$ cat src/rtl/udp_pkg.sv
// rtl/udp_pkg.sv - shared states and constants for the UDP/IPv4/Ethernet transmitter
package udp_pkg;

    typedef enum logic [3:0] {
        S_IDLE,
        S_CSUM1,
        S_CSUM2,
        S_PREAMBLE,
        S_SFD,
        S_ETH_HDR,
        S_IP_HDR,
        S_UDP_HDR,
        S_PAYLOAD,
        S_PAD,
        S_FCS,
        S_IFG
    } udp_state_e;

    localparam logic [15:0] ETHERTYPE_IPV4  = 16'h0800;
    localparam logic [7:0]  PROTO_UDP       = 8'h11;
    localparam logic [7:0]  PREAMBLE        = 8'h55;
    localparam logic [7:0]  SFD             = 8'hD5;
    localparam logic [10:0] MAX_PAYLOAD     = 11'd1472;
    localparam logic [10:0] MIN_ETH_PAYLOAD = 11'd46;
    localparam logic [10:0] IFG_CYCLES      = 11'd12;
    localparam logic [10:0] IP_UDP_HDR_LEN  = 11'd28;
    localparam logic [31:0] CRC_POLY        = 32'hEDB88320;
    localparam logic [31:0] CRC_INIT        = 32'hFFFFFFFF;

endpackage

$ cat src/rtl/crc32_eth.sv
// rtl/crc32_eth.sv - byte-wise reflected Ethernet CRC-32 accumulator (raw register, not inverted)
module crc32_eth
    import udp_pkg::*;
(
    input  logic        clk,
    input  logic        rst,
    input  logic        init,
    input  logic        en,
    input  logic [7:0]  data,
    output logic [31:0] crc
);

    logic [31:0] crc_q;
    logic [31:0] crc_d;

    always_comb begin
        crc_d = crc_q;
        if (en) begin
            crc_d = crc_q ^ {24'd0, data};
            for (int i = 0; i < 8; i++) begin
                crc_d = crc_d[0] ? ((crc_d >> 1) ^ CRC_POLY) : (crc_d >> 1);
            end
        end
    end

    always_ff @(posedge clk) begin
        if (rst || init) begin
            crc_q <= CRC_INIT;
        end else begin
            crc_q <= crc_d;
        end
    end

    assign crc = crc_q;

endmodule

$ cat src/rtl/udp_tx.sv
// rtl/udp_tx.sv - builds and streams one UDP/IPv4/Ethernet frame per start request
module udp_tx
    import udp_pkg::*;
#(
    parameter logic [47:0] SRC_MAC  = 48'h02_00_00_00_00_01,
    parameter logic [47:0] DST_MAC  = 48'hFF_FF_FF_FF_FF_FF,
    parameter logic [31:0] SRC_IP   = {8'd192, 8'd168, 8'd1, 8'd10},
    parameter logic [31:0] DST_IP   = {8'd192, 8'd168, 8'd1, 8'd20},
    parameter logic [15:0] SRC_PORT = 16'd5000,
    parameter logic [15:0] DST_PORT = 16'd5001,
    parameter logic [7:0]  TTL      = 8'd64
) (
    input  logic        main_clk,
    input  logic        main_rst,
    input  logic        start,
    input  logic [10:0] tx_len,
    input  logic [7:0]  pay_byte,
    input  logic        pay_valid,
    output logic        pay_ready,
    output logic [7:0]  eth_byte,
    output logic        eth_valid,
    input  logic        eth_ready,
    output logic        busy,
    output logic        done,
    output logic        len_err
);

    // Header words that never change; only total_len and ident are added per frame.
    localparam logic [19:0] CONST_SUM = 20'h04500 + 20'h04000
                                      + {4'd0, TTL, PROTO_UDP}
                                      + {4'd0, SRC_IP[31:16]} + {4'd0, SRC_IP[15:0]}
                                      + {4'd0, DST_IP[31:16]} + {4'd0, DST_IP[15:0]};
    localparam logic [10:0] PAD_LIMIT = MIN_ETH_PAYLOAD - IP_UDP_HDR_LEN;

    udp_state_e   state_q, state_d;
    logic [10:0]  cnt_q, cnt_d;
    logic [10:0]  len_q, len_d;
    logic [19:0]  sum_q, sum_d;
    logic [335:0] hdr_q, hdr_d;
    logic [7:0]   eth_byte_q, eth_byte_d;
    logic         eth_valid_q, eth_valid_d;
    logic         busy_q, busy_d;
    logic         done_q, done_d;
    logic         len_err_q, len_err_d;
    logic [15:0]  ident_q, ident_d;

    logic         adv;
    logic [15:0]  total_len;
    logic [15:0]  udp_len;
    logic [16:0]  fold1;
    logic [15:0]  fold2;
    logic [15:0]  ip_csum;
    logic [31:0]  crc_val;
    logic [31:0]  crc_fcs;
    logic         crc_init;
    logic         crc_en;
    logic [7:0]   crc_data;

    crc32_eth u_crc (
        .clk  (main_clk),
        .rst  (main_rst),
        .init (crc_init),
        .en   (crc_en),
        .data (crc_data),
        .crc  (crc_val)
    );

    always_comb begin
        adv       = !eth_valid_q || eth_ready;
        total_len = {5'd0, len_q} + {5'd0, IP_UDP_HDR_LEN};
        udp_len   = {5'd0, len_q} + 16'd8;
        fold1     = {1'b0, sum_q[15:0]} + {13'd0, sum_q[19:16]};
        fold2     = fold1[15:0] + {15'd0, fold1[16]};
        ip_csum   = ~fold2;
        crc_fcs   = ~crc_val;

        state_d     = state_q;
        cnt_d       = cnt_q;
        len_d       = len_q;
        sum_d       = sum_q;
        hdr_d       = hdr_q;
        eth_byte_d  = eth_byte_q;
        eth_valid_d = eth_valid_q;
        done_d      = 1'b0;
        len_err_d   = 1'b0;
        ident_d     = ident_q;
        crc_init    = 1'b0;
        crc_en      = 1'b0;

        // A slot that is free and not refilled below becomes a bubble.
        if (adv) eth_valid_d = 1'b0;

        case (state_q)
            S_IDLE: begin
                if (start) begin
                    if (tx_len != 11'd0 && tx_len <= MAX_PAYLOAD) begin
                        len_d    = tx_len;
                        crc_init = 1'b1;
                        state_d  = S_CSUM1;
                    end else begin
                        len_err_d = 1'b1;
                    end
                end
            end
            S_CSUM1: begin
                sum_d   = CONST_SUM + {4'd0, total_len} + {4'd0, ident_q};
                state_d = S_CSUM2;
            end
            S_CSUM2: begin
                hdr_d = {DST_MAC, SRC_MAC, ETHERTYPE_IPV4,
                         8'h45, 8'h00, total_len, ident_q, 16'h4000, TTL, PROTO_UDP,
                         ip_csum, SRC_IP, DST_IP,
                         SRC_PORT, DST_PORT, udp_len, 16'h0000};
                cnt_d   = '0;
                state_d = S_PREAMBLE;
            end
            S_PREAMBLE: begin
                if (adv) begin
                    eth_byte_d  = PREAMBLE;
                    eth_valid_d = 1'b1;
                    cnt_d       = cnt_q + 11'd1;
                    if (cnt_q == 11'd6) begin
                        cnt_d   = '0;
                        state_d = S_SFD;
                    end
                end
            end
            S_SFD: begin
                if (adv) begin
                    eth_byte_d  = SFD;
                    eth_valid_d = 1'b1;
                    state_d     = S_ETH_HDR;
                end
            end
            S_ETH_HDR, S_IP_HDR, S_UDP_HDR: begin
                if (adv) begin
                    eth_byte_d  = hdr_q[335:328];
                    eth_valid_d = 1'b1;
                    crc_en      = 1'b1;
                    hdr_d       = {hdr_q[327:0], 8'h00};
                    cnt_d       = cnt_q + 11'd1;
                    if (state_q == S_ETH_HDR && cnt_q == 11'd13) begin
                        cnt_d   = '0;
                        state_d = S_IP_HDR;
                    end else if (state_q == S_IP_HDR && cnt_q == 11'd19) begin
                        cnt_d   = '0;
                        state_d = S_UDP_HDR;
                    end else if (state_q == S_UDP_HDR && cnt_q == 11'd7) begin
                        cnt_d   = '0;
                        state_d = S_PAYLOAD;
                    end
                end
            end
            S_PAYLOAD: begin
                if (adv && pay_valid) begin
                    eth_byte_d  = pay_byte;
                    eth_valid_d = 1'b1;
                    crc_en      = 1'b1;
                    cnt_d       = cnt_q + 11'd1;
                    if (cnt_q == len_q - 11'd1) begin
                        // Short payloads keep counting through PAD up to the 46-byte minimum.
                        if (len_q < PAD_LIMIT) begin
                            state_d = S_PAD;
                        end else begin
                            cnt_d   = '0;
                            state_d = S_FCS;
                        end
                    end
                end
            end
            S_PAD: begin
                if (adv) begin
                    eth_byte_d  = 8'h00;
                    eth_valid_d = 1'b1;
                    crc_en      = 1'b1;
                    cnt_d       = cnt_q + 11'd1;
                    if (cnt_q == PAD_LIMIT - 11'd1) begin
                        cnt_d   = '0;
                        state_d = S_FCS;
                    end
                end
            end
            S_FCS: begin
                if (adv) begin
                    eth_byte_d  = crc_fcs[{cnt_q[1:0], 3'b000} +: 8];
                    eth_valid_d = 1'b1;
                    cnt_d       = cnt_q + 11'd1;
                    if (cnt_q == 11'd3) begin
                        cnt_d   = '0;
                        state_d = S_IFG;
                    end
                end
            end
            S_IFG: begin
                if (eth_valid_q) begin
                    if (eth_ready) begin
                        done_d  = 1'b1;
                        ident_d = ident_q + 16'd1;
                    end
                end else if (cnt_q == IFG_CYCLES - 11'd1) begin
                    cnt_d   = '0;
                    state_d = S_IDLE;
                end else begin
                    cnt_d = cnt_q + 11'd1;
                end
            end
            default: begin
                state_d = S_IDLE;
            end
        endcase

        busy_d   = (state_d != S_IDLE);
        crc_data = eth_byte_d;
    end

    always_ff @(posedge main_clk) begin
        if (main_rst) begin
            state_q     <= S_IDLE;
            cnt_q       <= '0;
            len_q       <= '0;
            sum_q       <= '0;
            hdr_q       <= '0;
            eth_byte_q  <= 8'h00;
            eth_valid_q <= 1'b0;
            busy_q      <= 1'b0;
            done_q      <= 1'b0;
            len_err_q   <= 1'b0;
            ident_q     <= '0;
        end else begin
            state_q     <= state_d;
            cnt_q       <= cnt_d;
            len_q       <= len_d;
            sum_q       <= sum_d;
            hdr_q       <= hdr_d;
            eth_byte_q  <= eth_byte_d;
            eth_valid_q <= eth_valid_d;
            busy_q      <= busy_d;
            done_q      <= done_d;
            len_err_q   <= len_err_d;
            ident_q     <= ident_d;
        end
    end

    assign pay_ready = (state_q == S_PAYLOAD) && adv;
    assign eth_byte  = eth_byte_q;
    assign eth_valid = eth_valid_q;
    assign busy      = busy_q;
    assign done      = done_q;
    assign len_err   = len_err_q;

endmodule

$ cat config.mk
export PLATFORM = ihp-sg13g2
export DESIGN_NAME = udp_tx
export DESIGN_NICKNAME = d
export VERILOG_FILES = /design/src/rtl/udp_pkg.sv /design/src/rtl/crc32_eth.sv /design/src/rtl/udp_tx.sv
export SDC_FILE = /design/constraint.sdc
export NUM_CORES = 1
export LEC_CHECK = 0
export ABC_CLOCK_PERIOD_IN_PS = 5630
export BUFFER_PORTS_ARGS = -buffer_cell sg13g2_buf_2
export CAP_MARGIN = 20
export CORE_ASPECT_RATIO = 1.75
export CORE_MARGIN = 20
export CORE_UTILIZATION = 45
export DETAILED_ROUTE_END_ITERATION = 12
export HOLD_SLACK_MARGIN = 0.12
export PLACE_DENSITY_LB_ADDON = 0.25
export SKIP_LAST_GASP = 1
export SLEW_MARGIN = 20
export SYNTH_ARGS = -nofsm -noshare
export SYNTH_HDL_FRONTEND = slang
export SYNTH_HIERARCHICAL = 1
export SYNTH_SLANG_ARGS = --single-unit
$ cat constraint.sdc
create_clock -name main_clk -period 5.63 [get_ports main_clk]
set_input_delay 1.126 -clock main_clk [delete_from_list [all_inputs] [get_ports main_clk]]
set_output_delay 1.126 -clock main_clk [all_outputs]
set_load 0.02 [all_outputs]
* After elaboration in Yosys (flattened, before gate mapping)
Cells that the tools add are included.
Cells by class: add/subtract/negate cells 9, order comparisons 2, equality and inequality tests 25, shift operators 1, mux-type cells 64, bitwise operators 15, reductions and logical operators 23
Operator list (count):
- case mux 336 bit (2 select lines) | 1
- 2-to-1 mux 336 bit | 1
- 2-to-1 mux 32 bit | 8
- 2-to-1 mux 11 bit | 15
- inverter 13 -> 14 bit | 8
- case mux 11 bit (7 select lines) | 1
- 2-to-1 mux 4 bit | 17
- 2-to-1 mux 8 bit | 6
- case mux 8 bit (6 select lines) | 1
- case mux 4 bit (10 select lines) | 1
- inverter 32 bit | 1
- variable part select 32 x 6 -> 8 bit | 1
- bitwise XOR 32 x 8 -> 32 bit | 1
- == test 11 x 3 -> 1 bit (second input constant) | 2
- == test 11 x 4 -> 1 bit (second input constant) | 2
- == test 11 x 5 -> 1 bit (second input constant) | 2
- adder 19 x 16 -> 20 bit | 1
- adder 18 x 12 -> 19 bit (first input constant) | 1
- adder 16 x 4 -> 17 bit | 1
- adder 16 x 1 -> 16 bit | 1
- adder 16 x 1 -> 16 bit (second input constant) | 1
- == test 4 x 3 -> 1 bit (second input constant) | 4
- == test 4 bit (second input constant) | 4
- inverter 16 bit | 1
- 29 further kinds | 57
Storage, ports and cells: register bits after elaboration 442, input port bits 24, output and inout bits 13

* Depth between registers and ports, before layout
Gate-level depths: netlist of run 1.
depth in word-level cells 22, depth in mapped cells 16, depth with buffers taken out 14

* By module
The synthesis of run 1 kept the hierarchy.
By module, submodules not included:
- udp_tx | times used 1, cells each 2430, area each 37519.0 sq um
- crc32_eth | times used 1, cells each 210, area each 3472.8 sq um

* Worst setup path before layout of run 1
Ideal clock, no wire load.
path kind input port to flip-flop, start point input port eth_ready, end point register u_crc.crc_q[19] (netlist: u_crc/crc[19]), arrival time 2903 ps, path slack 2610 ps, cell stages on the path 13, path buffers 2, cell sequence nor2b_1 > buf_1 > nor2_1 > nand3_1 > buf_1 > a22oi_1 > nand2_1 > xnor2_1 > xnor2_1 > xor2_1 > xor2_1 > xnor2_1 > a21o_1
On the way: longest elaborated chain between the ends 18
RTL lines:
- from (decl) | RTL line udp_tx.sv:22 | input logic eth_ready,
- logical OR 1 bit * | RTL line udp_tx.sv:69 | adv = !eth_valid_q || eth_ready;
- logical AND 1 bit | RTL line udp_tx.sv:155 | if (adv && pay_valid) begin
- 2-to-1 mux 8 bit | RTL line udp_tx.sv:155
- case mux 8 bit (6 select lines) * | RTL line udp_tx.sv:93 | case (state_q)
- via crc_data[0] | RTL line udp_tx.sv:57 | logic [7:0] crc_data;
- bitwise XOR 32 x 8 -> 32 bit * | RTL line crc32_eth.sv:19 | crc_d = crc_q ^ {24'd0, data};
- 2-to-1 mux 32 bit * (2 in a row) | RTL line crc32_eth.sv:21 | crc_d = crc_d[0] ? ((crc_d >> 1) ^ CRC_POLY) : (crc_d >> 1);
- inverter 13 -> 14 bit (no source line)
- 2-to-1 mux 32 bit * | RTL line crc32_eth.sv:21
- inverter 13 -> 14 bit (no source line)
- 2-to-1 mux 32 bit * (2 in a row) | RTL line crc32_eth.sv:21
- inverter 13 -> 14 bit (no source line)
- 2-to-1 mux 32 bit * | RTL line crc32_eth.sv:21
- inverter 13 -> 14 bit (no source line)
- 2-to-1 mux 32 bit * | RTL line crc32_eth.sv:21
- inverter 13 -> 14 bit (no source line)
- 2-to-1 mux 32 bit * | RTL line crc32_eth.sv:21
- to (signal assigned) | RTL line crc32_eth.sv:30 | crc_q <= crc_d;
- to (decl) | RTL line crc32_eth.sv:13 | logic [31:0] crc_q;
The timed path passes the listed nets; every way through them passes the cells marked *. A chain may end at the register's enable or synchronous reset.

* Worst setup path in the final report of run 1
Ends and elaborated chain as after synthesis.

==> summary.md, run 1 <==
| Metric | Value |
|---|---|
| Outcome | complete, no violations |
| Row count | 104 |
| Max-fanout violation count | 0 |
| NumNets Final | 3189 |
| Clock skew | 0.00772 ns |
| R2R Path Start | state_q[3] |
| Die Y | 439 µm |
| Seq/Total Area, Yosys | 0.507 |
| R2R setup slack | between 2 and 3 ns |
| Crit path largest cell delay | 0.41 ns |
| Cells along the critical path | buf_2, nor2b_1, buf_1, nor2_1, nand3_1, a22oi_1, nand2_1, xnor2_1, xnor2_1, xor2_1, xor2_1, xnor2_1, a21o_1 |
| Crit path launch type | input port |
| Unrepaired setup endpoints after global routing | false |
| WP buf/inv | 2 |
| Worst EP arrival | 3.55 ns |
| Final hold vios | 0 |
| Wire per inst | 23.7 µm |
| Fmax | 296 MHz |
| Core area | 89400 µm² |
| Routed vias/inst | 5.98 |
| Setup crit start | eth_ready |
| Number of clock sinks | roughly 420 |
| Vias in the first global route | 18777 |
| Total power | 7.32 mW |
| DRT antenna net count | 0 |
| Number of tapcells | 0 |
| H-Tree Depth | 3 |
| RR Endpoint | u_crc/crc[19] |
| Max VDD drop | slightly above 3 mV |
| Gate Count Post-Synth | 2640 |
| Worst hold stages | 2 |
| Detailed Route WL | approximately 75000 µm |
| Warnings from Yosys | 4 |
| Share of cells above drive strength 1 | 0.0347 |
| Maxcap violations | 0 |
| First-pass GRT wire length | about 120000 µm |
| Postcts setup bufs | 0 |
| Gp weighted congestion | approximately 0.49 |
| Setup violators final | 0 |
| Reg2Reg Depth | 15 |
| Synth unique cells | 38 |
| Leakage power | 2840 nW |
| Worst path most repeated cell | xnor2_1 |
| P per Cell Area | 155 nW/µm² |
| Slowest stage cell, crit path | xnor2_1 |
| Register bit count reported by yosys | 424 |
| Delay-heaviest family, CP | XOR/XNOR gates |
| Setup TNS Final | 0 ns |
| Worst hold path class | flip-flop to flip-flop |
| Pre-Repair DR Iteration Count | 5 |
| Initial antenna violation count | 0 |
| Post-DP HPWL | 58600 µm |
| Global route total overflow | 0 |
| Synth Cell Area | 41000 µm² |
| Hold wc startpoint | hdr_q[34] |
| Rel. slew slack | 0.759 |
| Diodes inserted | 0 |
| Critical setup path kind | input port to flip-flop |
| Num CTS Buffers | 62 |
| I/O pins | 37 |
| Vias | 18922 |
| Final worst path period need | ~3.4 ns |
| Final core utilization | 0.527 |
| CTS Root Cell | buf_16 |
| P&R area growth vs syn | 14.9% |
| Worst-Margin Slew | 0.604 ns |
| Clk slew on worst S/H paths | 0.02 ns |
| Tcrit/Tclk final | 0.600 |
| Chip Width | 268 µm |
| Pin count of the biggest net entering global routing | 9 |
| Hold Crit Endpoint | hdr_q[34] |
| Hold_buf cts | 0 |
| CTS resizes | 0 |
| Worst setup EP type | flip-flop |
| All-Layer GR Usage | 0.0828 |
| Avg Inst Size Synth | 15.5 µm² |
| Required time worst endpoint | 5.80 ns |
| Initial DRC count | 1183 |
| Count of input and output buffers | 36 |
| CTS tree | built |
| Final Slew Violations | 0 |
| Initial Util | 0.458 |
| # DRC | 0 |
| Critical Path Stages | 13 |
| Crit-path max FO | 8 |
| Die ar. | 118000 µm² |
| Max clock buf depth | 3 |
| Later-pin clock latency in the skew report | 0.29 ns |
-- where the power goes --
part,switching [mW],internal [mW]
combinational,0.352,0.168
sequential,0.0478,4.20
clock,0.874,1.68
total,1.27,6.04
-- synthesized netlist by cell type --
cell / instances / area share
a21o_1: 14 / 0.0043
a21oi_1: 337 / 0.075
a21oi_2: 1 / 0.00035
a221oi_1: 14 / 0.0050
a22oi_1: 27 / 0.0071
and2_1: 34 / 0.0075
and3_1: 12 / 0.0037
and4_1: 7 / 0.0025
buf_1: 235 / 0.042
buf_16: 2 / 0.0022
buf_2: 35 / 0.0077
buf_4: 12 / 0.0042
buf_8: 2 / 0.0012
dfrbpq_1: 424 / 0.51
inv_1: 29 / 0.0039
mux2_1: 11 / 0.0049
mux4_1: 8 / 0.0074
nand2_1: 393 / 0.070
nand2_2: 1 / 0.00027
nand2b_1: 14 / 0.0031
nand3_1: 226 / 0.050
nand3b_1: 6 / 0.0019
nand4_1: 9 / 0.0024
nor2_1: 243 / 0.043
nor2_2: 1 / 0.00027
nor2b_1: 28 / 0.0062
nor2b_2: 1 / 0.00031
nor3_1: 207 / 0.046
nor3_2: 3 / 0.0012
nor4_1: 16 / 0.0042
nor4_2: 2 / 0.0011
o21ai_1: 101 / 0.022
or2_1: 12 / 0.0027
or3_1: 4 / 0.0012
or4_1: 6 / 0.0021
tiehi: 2 / 0.00035
xnor2_1: 109 / 0.039
xor2_1: 52 / 0.018
-- per-stage QoR --
| stage | hold slack (ns) | cell area (µm²) | setup slack [ns] | std cells |
|---|---|---|---|---|
| global route | 0.295 | 47100 | 2.14 | 3166 |
| CTS | 0.284 | 47100 | 2.35 | 3166 |
| finish | 0.290 | 47100 | 2.25 | 3166 |
| detailed placement | 0.287 | 44100 | 2.03 | 3101 |
| global placement | 0.282 | 44100 | 2.09 | 3101 |
| floorplan | 0.273 | 44100 | 2.61 | 3062 |
-- state kept, by name (all words and copies together) (netlist names) --
name       cells
busy           1
cnt_q         11
done           1
eth_byte       8
eth_valid      1
hdr_q        320
ident_q       16
len_err        1
len_q         11
state_q        4
sum_q         18
u_crc/crc     32
-- per-layer routing --
layer,vias to the layer above,wire length (µm),track usage
Metal4,2,3940,0.00565
Metal2,8544,43700,0.232
Metal3,496,27500,0.107
Metal1,9880,-,-
Metal5,-,8,0
-- cell usage in the layout (no fill, tap or decap) --
cell type  count
and2_1        34
or3_1          4
xnor2_1      109
nor2_1       243
mux4_1         8
nor3_1       207
nand2_2        1
inv_1         29
buf_2         36
nor3_2         3
nor2_2         1
a21oi_2        1
a221oi_1      14
nand2b_1      14
mux2_1        11
xor2_1        52
tiehi        424
nand3b_1       6
nor4_2         2
nand4_1        9
a21oi_1      337
and3_1        12
dfrbpq_1     424
or4_1          6
and4_1         7
nand2_1      393
nor2b_1       28
buf_16        65
nor4_1        16
nand3_1      226
buf_1        289
or2_1         12
o21ai_1      101
nor2b_2        1
a21o_1        14
a22oi_1       27
-- kinds of logic after synthesis --
kind of cell	after synthesis	share of synthesized area
AND/OR/NAND/NOR	1225	0.249
buffers and inverters	315	0.0608
other	2	0.000354
AO/OA/AOI/OAI	494	0.114
flip-flops	424	0.507
XOR/XNOR	161	0.0570
multiplexers	19	0.0123
-- worst max path at each step --
stage | to | slack, ns
CTS | u_crc/crc[19] | 2.35
global placement | u_crc/crc[19] | 2.09
detailed placement | u_crc/crc[19] | 2.03
global route | u_crc/crc[19] | 2.14
floorplan | u_crc/crc[19] | 2.61
finish | u_crc/crc[19] | 2.25
-- worst reg2reg max path, stage by stage (launching register included) --
cell and delay, ns:
dfrbpq_1 0.22, buf_1 0.17, inv_1 0.15, nor2_1 0.13, and2_1 0.17, nand2_1 0.09
nor2_1 0.09, buf_1 0.19, a22oi_1 0.11, o21ai_1 0.07, xnor2_1 0.32, xnor2_1 0.43
xor2_1 0.28, xor2_1 0.24, xnor2_1 0.14, a21o_1 0.12
-- cell type report --
class	instances	area, µm²
Inverter	29	158
Clock buffer	65	2950
Timing Repair Buffer	325	2420
Tie cell	424	3080
Fill cell	5116	42300
Multi-Input combinational cell	1899	17700
Sequential cell	424	20800
Note: power is estimated with default switching activity, not from simulation.
==> inputs of run 2 (changes only) <==
ABC_AREA = 1   (was unset)
ABC_CLOCK_PERIOD_IN_PS = 3100   (was 5630)
clock period = 3.1 ns   (was 5.63 ns; I/O delays follow)
==> run 2 against run 1 <==
Clock power is 82% higher. Register-to-register slack worse by 2.2 ns. Largest power group unchanged. Critical endpoint is now u_crc/crc[23]. Cell area is 2.6% lower. Critical path depth is 2 higher. Setup slack worse by 1.9 ns. Hold slack worse by 0.0062 ns. Combinational power grew to 3.2 times the previous value. Cell count is 1.4% lower. Largest cell class unchanged. First-iteration DRC count is 17% lower.
==> summary.md, run 2 <==
| Metric | Value |
|---|---|
| Crit path launch type | input port |
| Count of input and output buffers | 36 |
| Seq/Total Area, Yosys | 0.531 |
| Hold Crit Endpoint | hdr_q[318] |
| Worst-Margin Slew | 0.711 ns |
| Global route total overflow | 0 |
| Outcome | complete, no violations |
| Initial DRC count | 976 |
| Slowest stage cell, crit path | xnor2_1 |
| Most frequent cells in the layout | dfrbpq_1 (424), tiehi (424), a21oi_1 (368) |
| Die ar. | 113000 µm² |
| Worst hold path class | flip-flop to flip-flop |
| Unrepaired setup endpoints after global routing | false |
| Warnings from Yosys | 4 |
| Cells along the critical path | buf_2, nor2_1, buf_1, nand2_1, o21ai_1, nand2_1, nand2_1, xor2_1, xnor2_1, xnor2_1, nand2_2, nand2_2, nand2b_1, nand3_1, nand2_1 |
| Dominant synthesized flop cell | dfrbpq_1 |
| Synth unique cells | 33 |
| Dominant cell type by area after synthesis | dfrbpq_1 |
| Routed vias/inst | 5.86 |
| Pre-Repair DR Iteration Count | 4 |
| Clock group share of total power | 0.312 |
| P per Cell Area | 324 nW/µm² |
| Vias in the first global route | approximately 18000 |
| NumNets Final | 3145 |
| Final Slew Violations | 0 |
| WP buf/inv | 2 |
| Top cells by area, synth | dfrbpq_1 (53%), a21oi_1 (8.5%), nor3_1 (7.4%) |
| Maxcap violations | 0 |
| Tcrit/Tclk final | 0.872 |
| Wire per inst | about 23 µm |
| Hold wc startpoint | hdr_q[318] |
| Detailed Route WL | between 70000 and 80000 µm |
| Max clock buf depth | 3 |
| Num CTS Buffers | 62 |
| # DRC | 0 |
| Row count | 102 |
| Die Y | 430 µm |
| Setup violators final | 0 |
| Synth top cells by count | dfrbpq_1 (424), a21oi_1 (368), nor2_1 (363) |
| Later-pin clock latency in the skew report | 0.29 ns |
| Setup TNS Final | 0 ns |
| Post-synth top area share | 0.531 |
| Fmax | 370 MHz |
| Reg2Reg Depth | 17 |
| Synth Cell Area | 39100 µm² |
| Fillers | 4891 |
| Leakage power | 2710 nW |
| Share of cells above drive strength 1 | 0.0573 |
| Critical setup path kind | input port to flip-flop |
| Initial antenna violation count | 0 |
| Chip Width | 263 µm |
| Rel. slew slack | 0.717 |
| Pin count of the biggest net entering global routing | 9 |
| Number of clock sinks | 424 |
| Post-DP HPWL | 56600 µm |
| Final hold vios | 0 |
| Diodes inserted | 0 |
| Share of power burned in registers | 0.576 |
| First-pass GRT wire length | 116000 µm |
| DRT antenna net count | 0 |
| Register bit count reported by yosys | 424 |
| P_sw | 2.90 mW |
| CTS tree | built |
| Worst path most repeated cell | nand2_1 |
| Worst EP arrival | 2.87 ns |
| Number of tapcells | 0 |
| Critical Path Stages | 15 |
| Avg Inst Size Synth | ~15 µm² |
| Postcts setup bufs | 0 |
| All-Layer GR Usage | 0.0840 |
| P&R area growth vs syn | 17.2% |
| Worst setup EP type | flip-flop |
| Max-fanout violation count | 0 |
| Gate Count Post-Synth | 2538 |
| Vias | 18302 |
| Gp weighted congestion | 0.487 |
| Max reg flops | 320 |
| Area of the multi-input gates | 15900 µm² |
| Initial Util | 0.456 |
| I/O pins | 37 |
| Core area | 85900 µm² |
| R2R setup slack | 0.43 ns |
| CTS resizes | 0 |
| Int Pwr | 12.0 mW |
| Reg area | 20800 µm² |
| Clk slew on worst S/H paths | ~0.020 ns |
| Hold_buf cts | 0 |
| CTS Root Cell | buf_16 |
| Final worst path period need | 2.70 ns |
| Worst hold stages | 2 |
| H-Tree Depth | 3 |
| Clock skew | 0.0110 ns |
| Min Hold Slack | 0.284 ns |
| Gate power share | 0.112 |
| Largest reg by FF count | hdr_q |
| Count leader, synth | dfrbpq_1 |
| Sw Ratio | 0.195 |
| Delay-heaviest family, CP | XOR/XNOR gates |
| R2R Path Start | state_q[0] |
| Crit path largest cell delay | approximately 0.34 ns |
| RR Endpoint | u_crc/crc[23] |
| Max VDD drop | 5.27 mV |
| Crit-path max FO | 7 |
| Required time worst endpoint | 3.27 ns |
## run 2: area by class of cell
| class | instances | area share |
|---|---|---|
| Tie cell | 424 | 0.0671 |
| Inverter | 144 | 0.0180 |
| Timing Repair Buffer | 302 | 0.0501 |
| Clock buffer | 65 | 0.0643 |
| Sequential cell | 424 | 0.453 |
| Multi-Input combinational cell | 1763 | 0.348 |
## run 2: power by group through the flow
stage / registers (mW) / logic (mW) / clock network, mW
detailed placement: 8.63 / 1.64 / 0
finish: 8.57 / 1.67 / 4.64
CTS: 8.57 / 1.66 / 4.70
global placement: 8.61 / 1.61 / 0
global route: 8.62 / 1.90 / 4.87
floorplan: 8.52 / 1.27 / 0
## run 2: cells by family after synthesis
kind of cell              count (synthesis)  synth area share
and+or+nand+nor                        1061             0.226
AOI/OAI and AO/OA                       588             0.139
DFF                                     424             0.531
buffers and inverters                   349            0.0617
xor gates and xnor gates                114            0.0423
other                                     2          0.000371
## run 2: worst max-delay path by stage
stage | startpoint | to | slack [ns]
after floorplan | eth_ready | u_crc/crc[16] | 0.60
after CTS | state_q[0] | u_crc/crc[23] | 0.46
after global placement | eth_ready | u_crc/crc[23] | 0.21
after detailed placement | eth_ready | u_crc/crc[23] | 0.18
final | eth_ready | u_crc/crc[23] | 0.40
after global routing | state_q[0] | u_crc/crc[23] | 0.18
## run 2: layer usage
layer | wire [µm] | global-route usage | vias up
Metal1 | - | - | 9571
Metal2 | 42400 | 0.237 | 8223
Metal3 | 26400 | 0.109 | 506
Metal4 | 3840 | 0.00432 | 2
Metal5 | 2 | 0 | -
## run 2: metrics by stage
| stage | total power, mW | cells | instance area, µm² | setup slack, ns | utilization |
|---|---|---|---|---|---|
| after global placement | 10.2 | 3057 | 42900 | 0.207 | 0.500 |
| after detailed placement | 10.3 | 3057 | 42900 | 0.176 | 0.500 |
| after floorplan | 9.79 | 2960 | 42200 | 0.600 | - |
| final | 14.9 | 3122 | 45900 | 0.397 | 0.534 |
| after CTS | 14.9 | 3122 | 45900 | 0.462 | 0.534 |
| after global routing | 15.4 | 3122 | 45900 | 0.183 | 0.534 |
## run 2: worst reg2reg max path, stage by stage, from the launching register on
cell	delay, ns
dfrbpq_1	0.25
nor2_2	0.17
inv_1	0.09
nor2_1	0.07
inv_1	0.10
nor2b_1	0.14
a21oi_1	0.10
o21ai_1	0.16
nand2_1	0.13
nand2_1	0.09
xor2_1	0.26
xnor2_1	0.34
xnor2_1	0.31
nand2_2	0.12
nand2_2	0.05
nand2b_1	0.06
nand3_1	0.04
nand2_1	0.05
==> inputs of run 3 (changes only) <==
ABC_CLOCK_PERIOD_IN_PS = 3300   (was 3100)
GPL_TIMING_DRIVEN = 0   (was unset)
SYNTH_HIERARCHICAL = unset   (was 1)
clock period = 3.3 ns   (was 3.1 ns; I/O delays follow)
==> run 3 against run 2 <==
Clock skew rose by 0.0024 ns. Total power fell by 5.5%. Clock power fell by 5.4%. Hold slack improved by 0.0055 ns. Setup slack improved by 0.081 ns. Register-to-register slack improved by 0.05 ns. Flip-flop and latch count did not move. Wire length rose by 24%. Largest power group unchanged. Critical endpoint is now u_crc.crc[18]. Cell area rose by 2.5%. Critical path depth rose by 2.
==> summary.md, run 3 <==
| Metric | Value |
|---|---|
| Count leader, synth | dfrbpq_1 |
| CTS resizes | 0 |
| Clock group share of total power | 0.313 |
| Slowest stage cell, crit path | buf_1 |
| Pin count of the biggest net entering global routing | 9 |
| Worst hold path class | flip-flop to flip-flop |
| I/O pins | 37 |
| Worst hold stages | 2 |
| Maxcap violations | 0 |
| Required time worst endpoint | 3.47 ns |
| R2R setup slack | about 0.48 ns |
| Fmax | 354 MHz |
| Crit-path max FO | 8 |
| Gate power share | 0.120 |
| Setup TNS Final | 0 ns |
| Global route total overflow | 0 |
| Synth Cell Area | 39400 µm² |
| Die ar. | between 100000 and 150000 µm² |
| Setup violators final | 0 |
| Later-pin clock latency in the skew report | 0.29 ns |
| Unrepaired setup endpoints after global routing | false |
| DRT antenna net count | 0 |
| Warnings from Yosys | 1 |
| P per Cell Area | roughly 300 nW/µm² |
| Seq/Total Area, Yosys | 0.528 |
| Final hold vios | 0 |
| Postcts setup bufs | 0 |
| Die Y | 431 µm |
| Max clock buf depth | 3 |
| Number of clock sinks | 424 |
| Gate Count Post-Synth | approximately 2500 |
| Post-synthesis mux area share | 0 |
| NumNets Final | ~3200 |
| Final Slew Violations | 0 |
| Post-synthesis compound-gate area fraction | 0.140 |
| Share of cells above drive strength 1 | 0.0686 |
| Leakage power | about 2700 nW |
| Count of input and output buffers | 35 |
| Synth unique cells | 36 |
| Simple-gate share of the synthesized area | 0.222 |
| Critical setup path kind | flip-flop to flip-flop |
| Dominant cell type by area after synthesis | dfrbpq_1 |
| Diodes inserted | 0 |
| Synth top cells by count | dfrbpq_1 (424), nor2_1 (383), a21oi_1 (367) |
| Row count | 102 |
| R2R Path Start | cnt_q[0] |
| XOR/XNOR Fraction of Synth Area | 0.0369 |
| # DRC | 0 |
| First-pass GRT wire length | 137000 µm |
| Most frequent cells in the layout | dfrbpq_1 (424), tiehi (424), nor2_1 (383) |
| WP buf/inv | 6 |
| Worst EP arrival | 2.99 ns |
| Number of tapcells | 0 |
| Min Hold Slack | 0.289 ns |
| Total power | roughly 14 mW |
| Rel. slew slack | 0.847 |
| Share of power burned in registers | 0.568 |
| Post-DP HPWL | 73300 µm |
| Pre-Repair DR Iteration Count | 5 |
| Final worst path period need | approximately 2.8 ns |
| Avg Inst Size Synth | ~16 µm² |
| Core area | 86100 µm² |
| Hold Crit Endpoint | hdr_q[322] |
| Tcrit/Tclk final | 0.855 |
| Initial antenna violation count | 0 |
| Max VDD drop | 9.07 mV |
| CTS Root Cell | buf_16 |
| Detailed Route WL | 89900 µm |
| Vias in the first global route | 18880 |
| Hold wc startpoint | hdr_q[322] |
| Chip Width | 264 µm |
| Vias | 19649 |
| Max-fanout violation count | 0 |
| Clk slew on worst S/H paths | approximately 0.030 ns |
| P_sw | 2.84 mW |
| Post-synth top area share | 0.528 |
| P&R area growth vs syn | 19.3% |
| All-Layer GR Usage | 0.104 |
| Outcome | complete, no violations |
| CTS tree | built |
| H-Tree Depth | 3 |
| Routed vias/inst | just over 6 |
| Fillers | 4842 |
| Cells along the critical path | buf_2, buf_4, buf_1, buf_2, buf_1, a21oi_1, o21ai_1, a21oi_1, a221oi_1, nand2_1, xnor2_1, inv_2, xnor2_1, xnor2_1, nor2b_1, o21ai_1, nand3_1 |
| Dominant synthesized flop cell | dfrbpq_1 |
| Worst setup EP type | flip-flop |
| Critical Path Stages | 17 |
| Gp weighted congestion | 0.491 |
| Initial DRC count | approximately 1400 |
| Max reg flops | 320 |
| Register bit count reported by yosys | between 400 and 500 |
| Int Pwr | 11.2 mW |
| Hold_buf cts | 0 |
| Crit path largest cell delay | 0.27 ns |
| Num CTS Buffers | 62 |
| Top cells by area, synth | dfrbpq_1 (53%), a21oi_1 (8.5%), nor2_1 (7.1%) |
| Worst-Margin Slew | 0.385 ns |
| Clock skew | 0.0134 ns |
| Delay-heaviest family, CP | buffers and inverters |
| Largest reg by FF count | hdr_q |
| RR Endpoint | u_crc.crc[18] |
| Sw Ratio | 0.202 |
| Initial Util | 0.458 |
| Worst path most repeated cell | xnor2_1 |
| Largest family of logic cells by synthesized area | simple AND/OR/NAND/NOR gates |
| Reg2Reg Depth | 17 |
| Wire per inst | 27.9 µm |
| Crit path launch type | flip-flop |
==> run 3: changes by cell type in the layout (fill, tap and decap cells not counted), moves of 6 or more <==
cell      change
buf_1        +93
buf_4         +9
buf_8        +14
inv_1         -8
nand2_1      -48
nand3b_1     +10
nor2_1       +20
nor2b_1       +6
nor3_1       -16
o21ai_1      +16
xnor2_1      -10
==> run 3: worst max-delay path by stage <==
| stage | to | start |
|---|---|---|
| floorplan | u_crc.crc[19] | eth_ready |
| global placement | u_crc.crc[19] | eth_ready |
| detailed placement | u_crc.crc[26] | eth_ready |
| CTS | u_crc.crc[26] | cnt_q[1] |
| global route | u_crc.crc[23] | cnt_q[1] |
| finish | u_crc.crc[18] | cnt_q[0] |
==> run 3: final cells by class <==
class / count / area, µm² / share of cell area
clock buffers: 65 / 2950 / 0.0628
inverters: 144 / 849 / 0.0181
repair buffers: 211 / 1590 / 0.0339
multi-input cells: 1739 / 15700 / 0.334
flip-flops and latches: 424 / 20800 / 0.442
plain buffers: 213 / 2040 / 0.0434
tie cells: 424 / 3080 / 0.0655
==> run 3: kinds of logic after synthesis <==
logic type	count (synthesis)
xor+xnor	100
buf+inv	357
simple gates	1040
flops	424
compound gates	599
other cells	1
==> run 3: tightest hold or removal path, delay by kind of cell, from the launching register on <==
kind / cells / cell delay, ns
AO/OA/AOI/OAI: 1 / 0.05
buffers and inverters: 1 / 0.03
flip-flops: 1 / 0.18
==> run 3: power by group through the flow <==
stage / Sequential, mW / Clock (mW) / Combinational, mW
finish: 7.98 / 4.39 / 1.68
global route: 8.02 / 4.58 / 1.88
CTS: 7.98 / 4.41 / 1.67
detailed placement: 8.03 / 0 / 1.65
global placement: 8.01 / 0 / 1.52
floorplan: 7.94 / 0 / 1.15
==> run 3: per-stage QoR <==
stage / utilization / std cells / setup slack, ns / area, µm²
finish: 0.546 / 3220 / 0.478 / 47000
global route: 0.546 / 3220 / 0.211 / 47000
CTS: 0.546 / 3220 / 0.472 / 47000
detailed placement: 0.512 / 3155 / 0.256 / 44000
global placement: 0.497 / 2979 / 0.472 / 42800
floorplan: - / 2944 / 0.928 / 42400
==> run 3: layer usage <==
metal   share of wire  routed length [µm]  global-route usage
Metal3           0.33               29600               0.119
Metal5        0.00029                  26                   0
Metal4          0.099                8930              0.0177
Metal2           0.57               51400               0.303
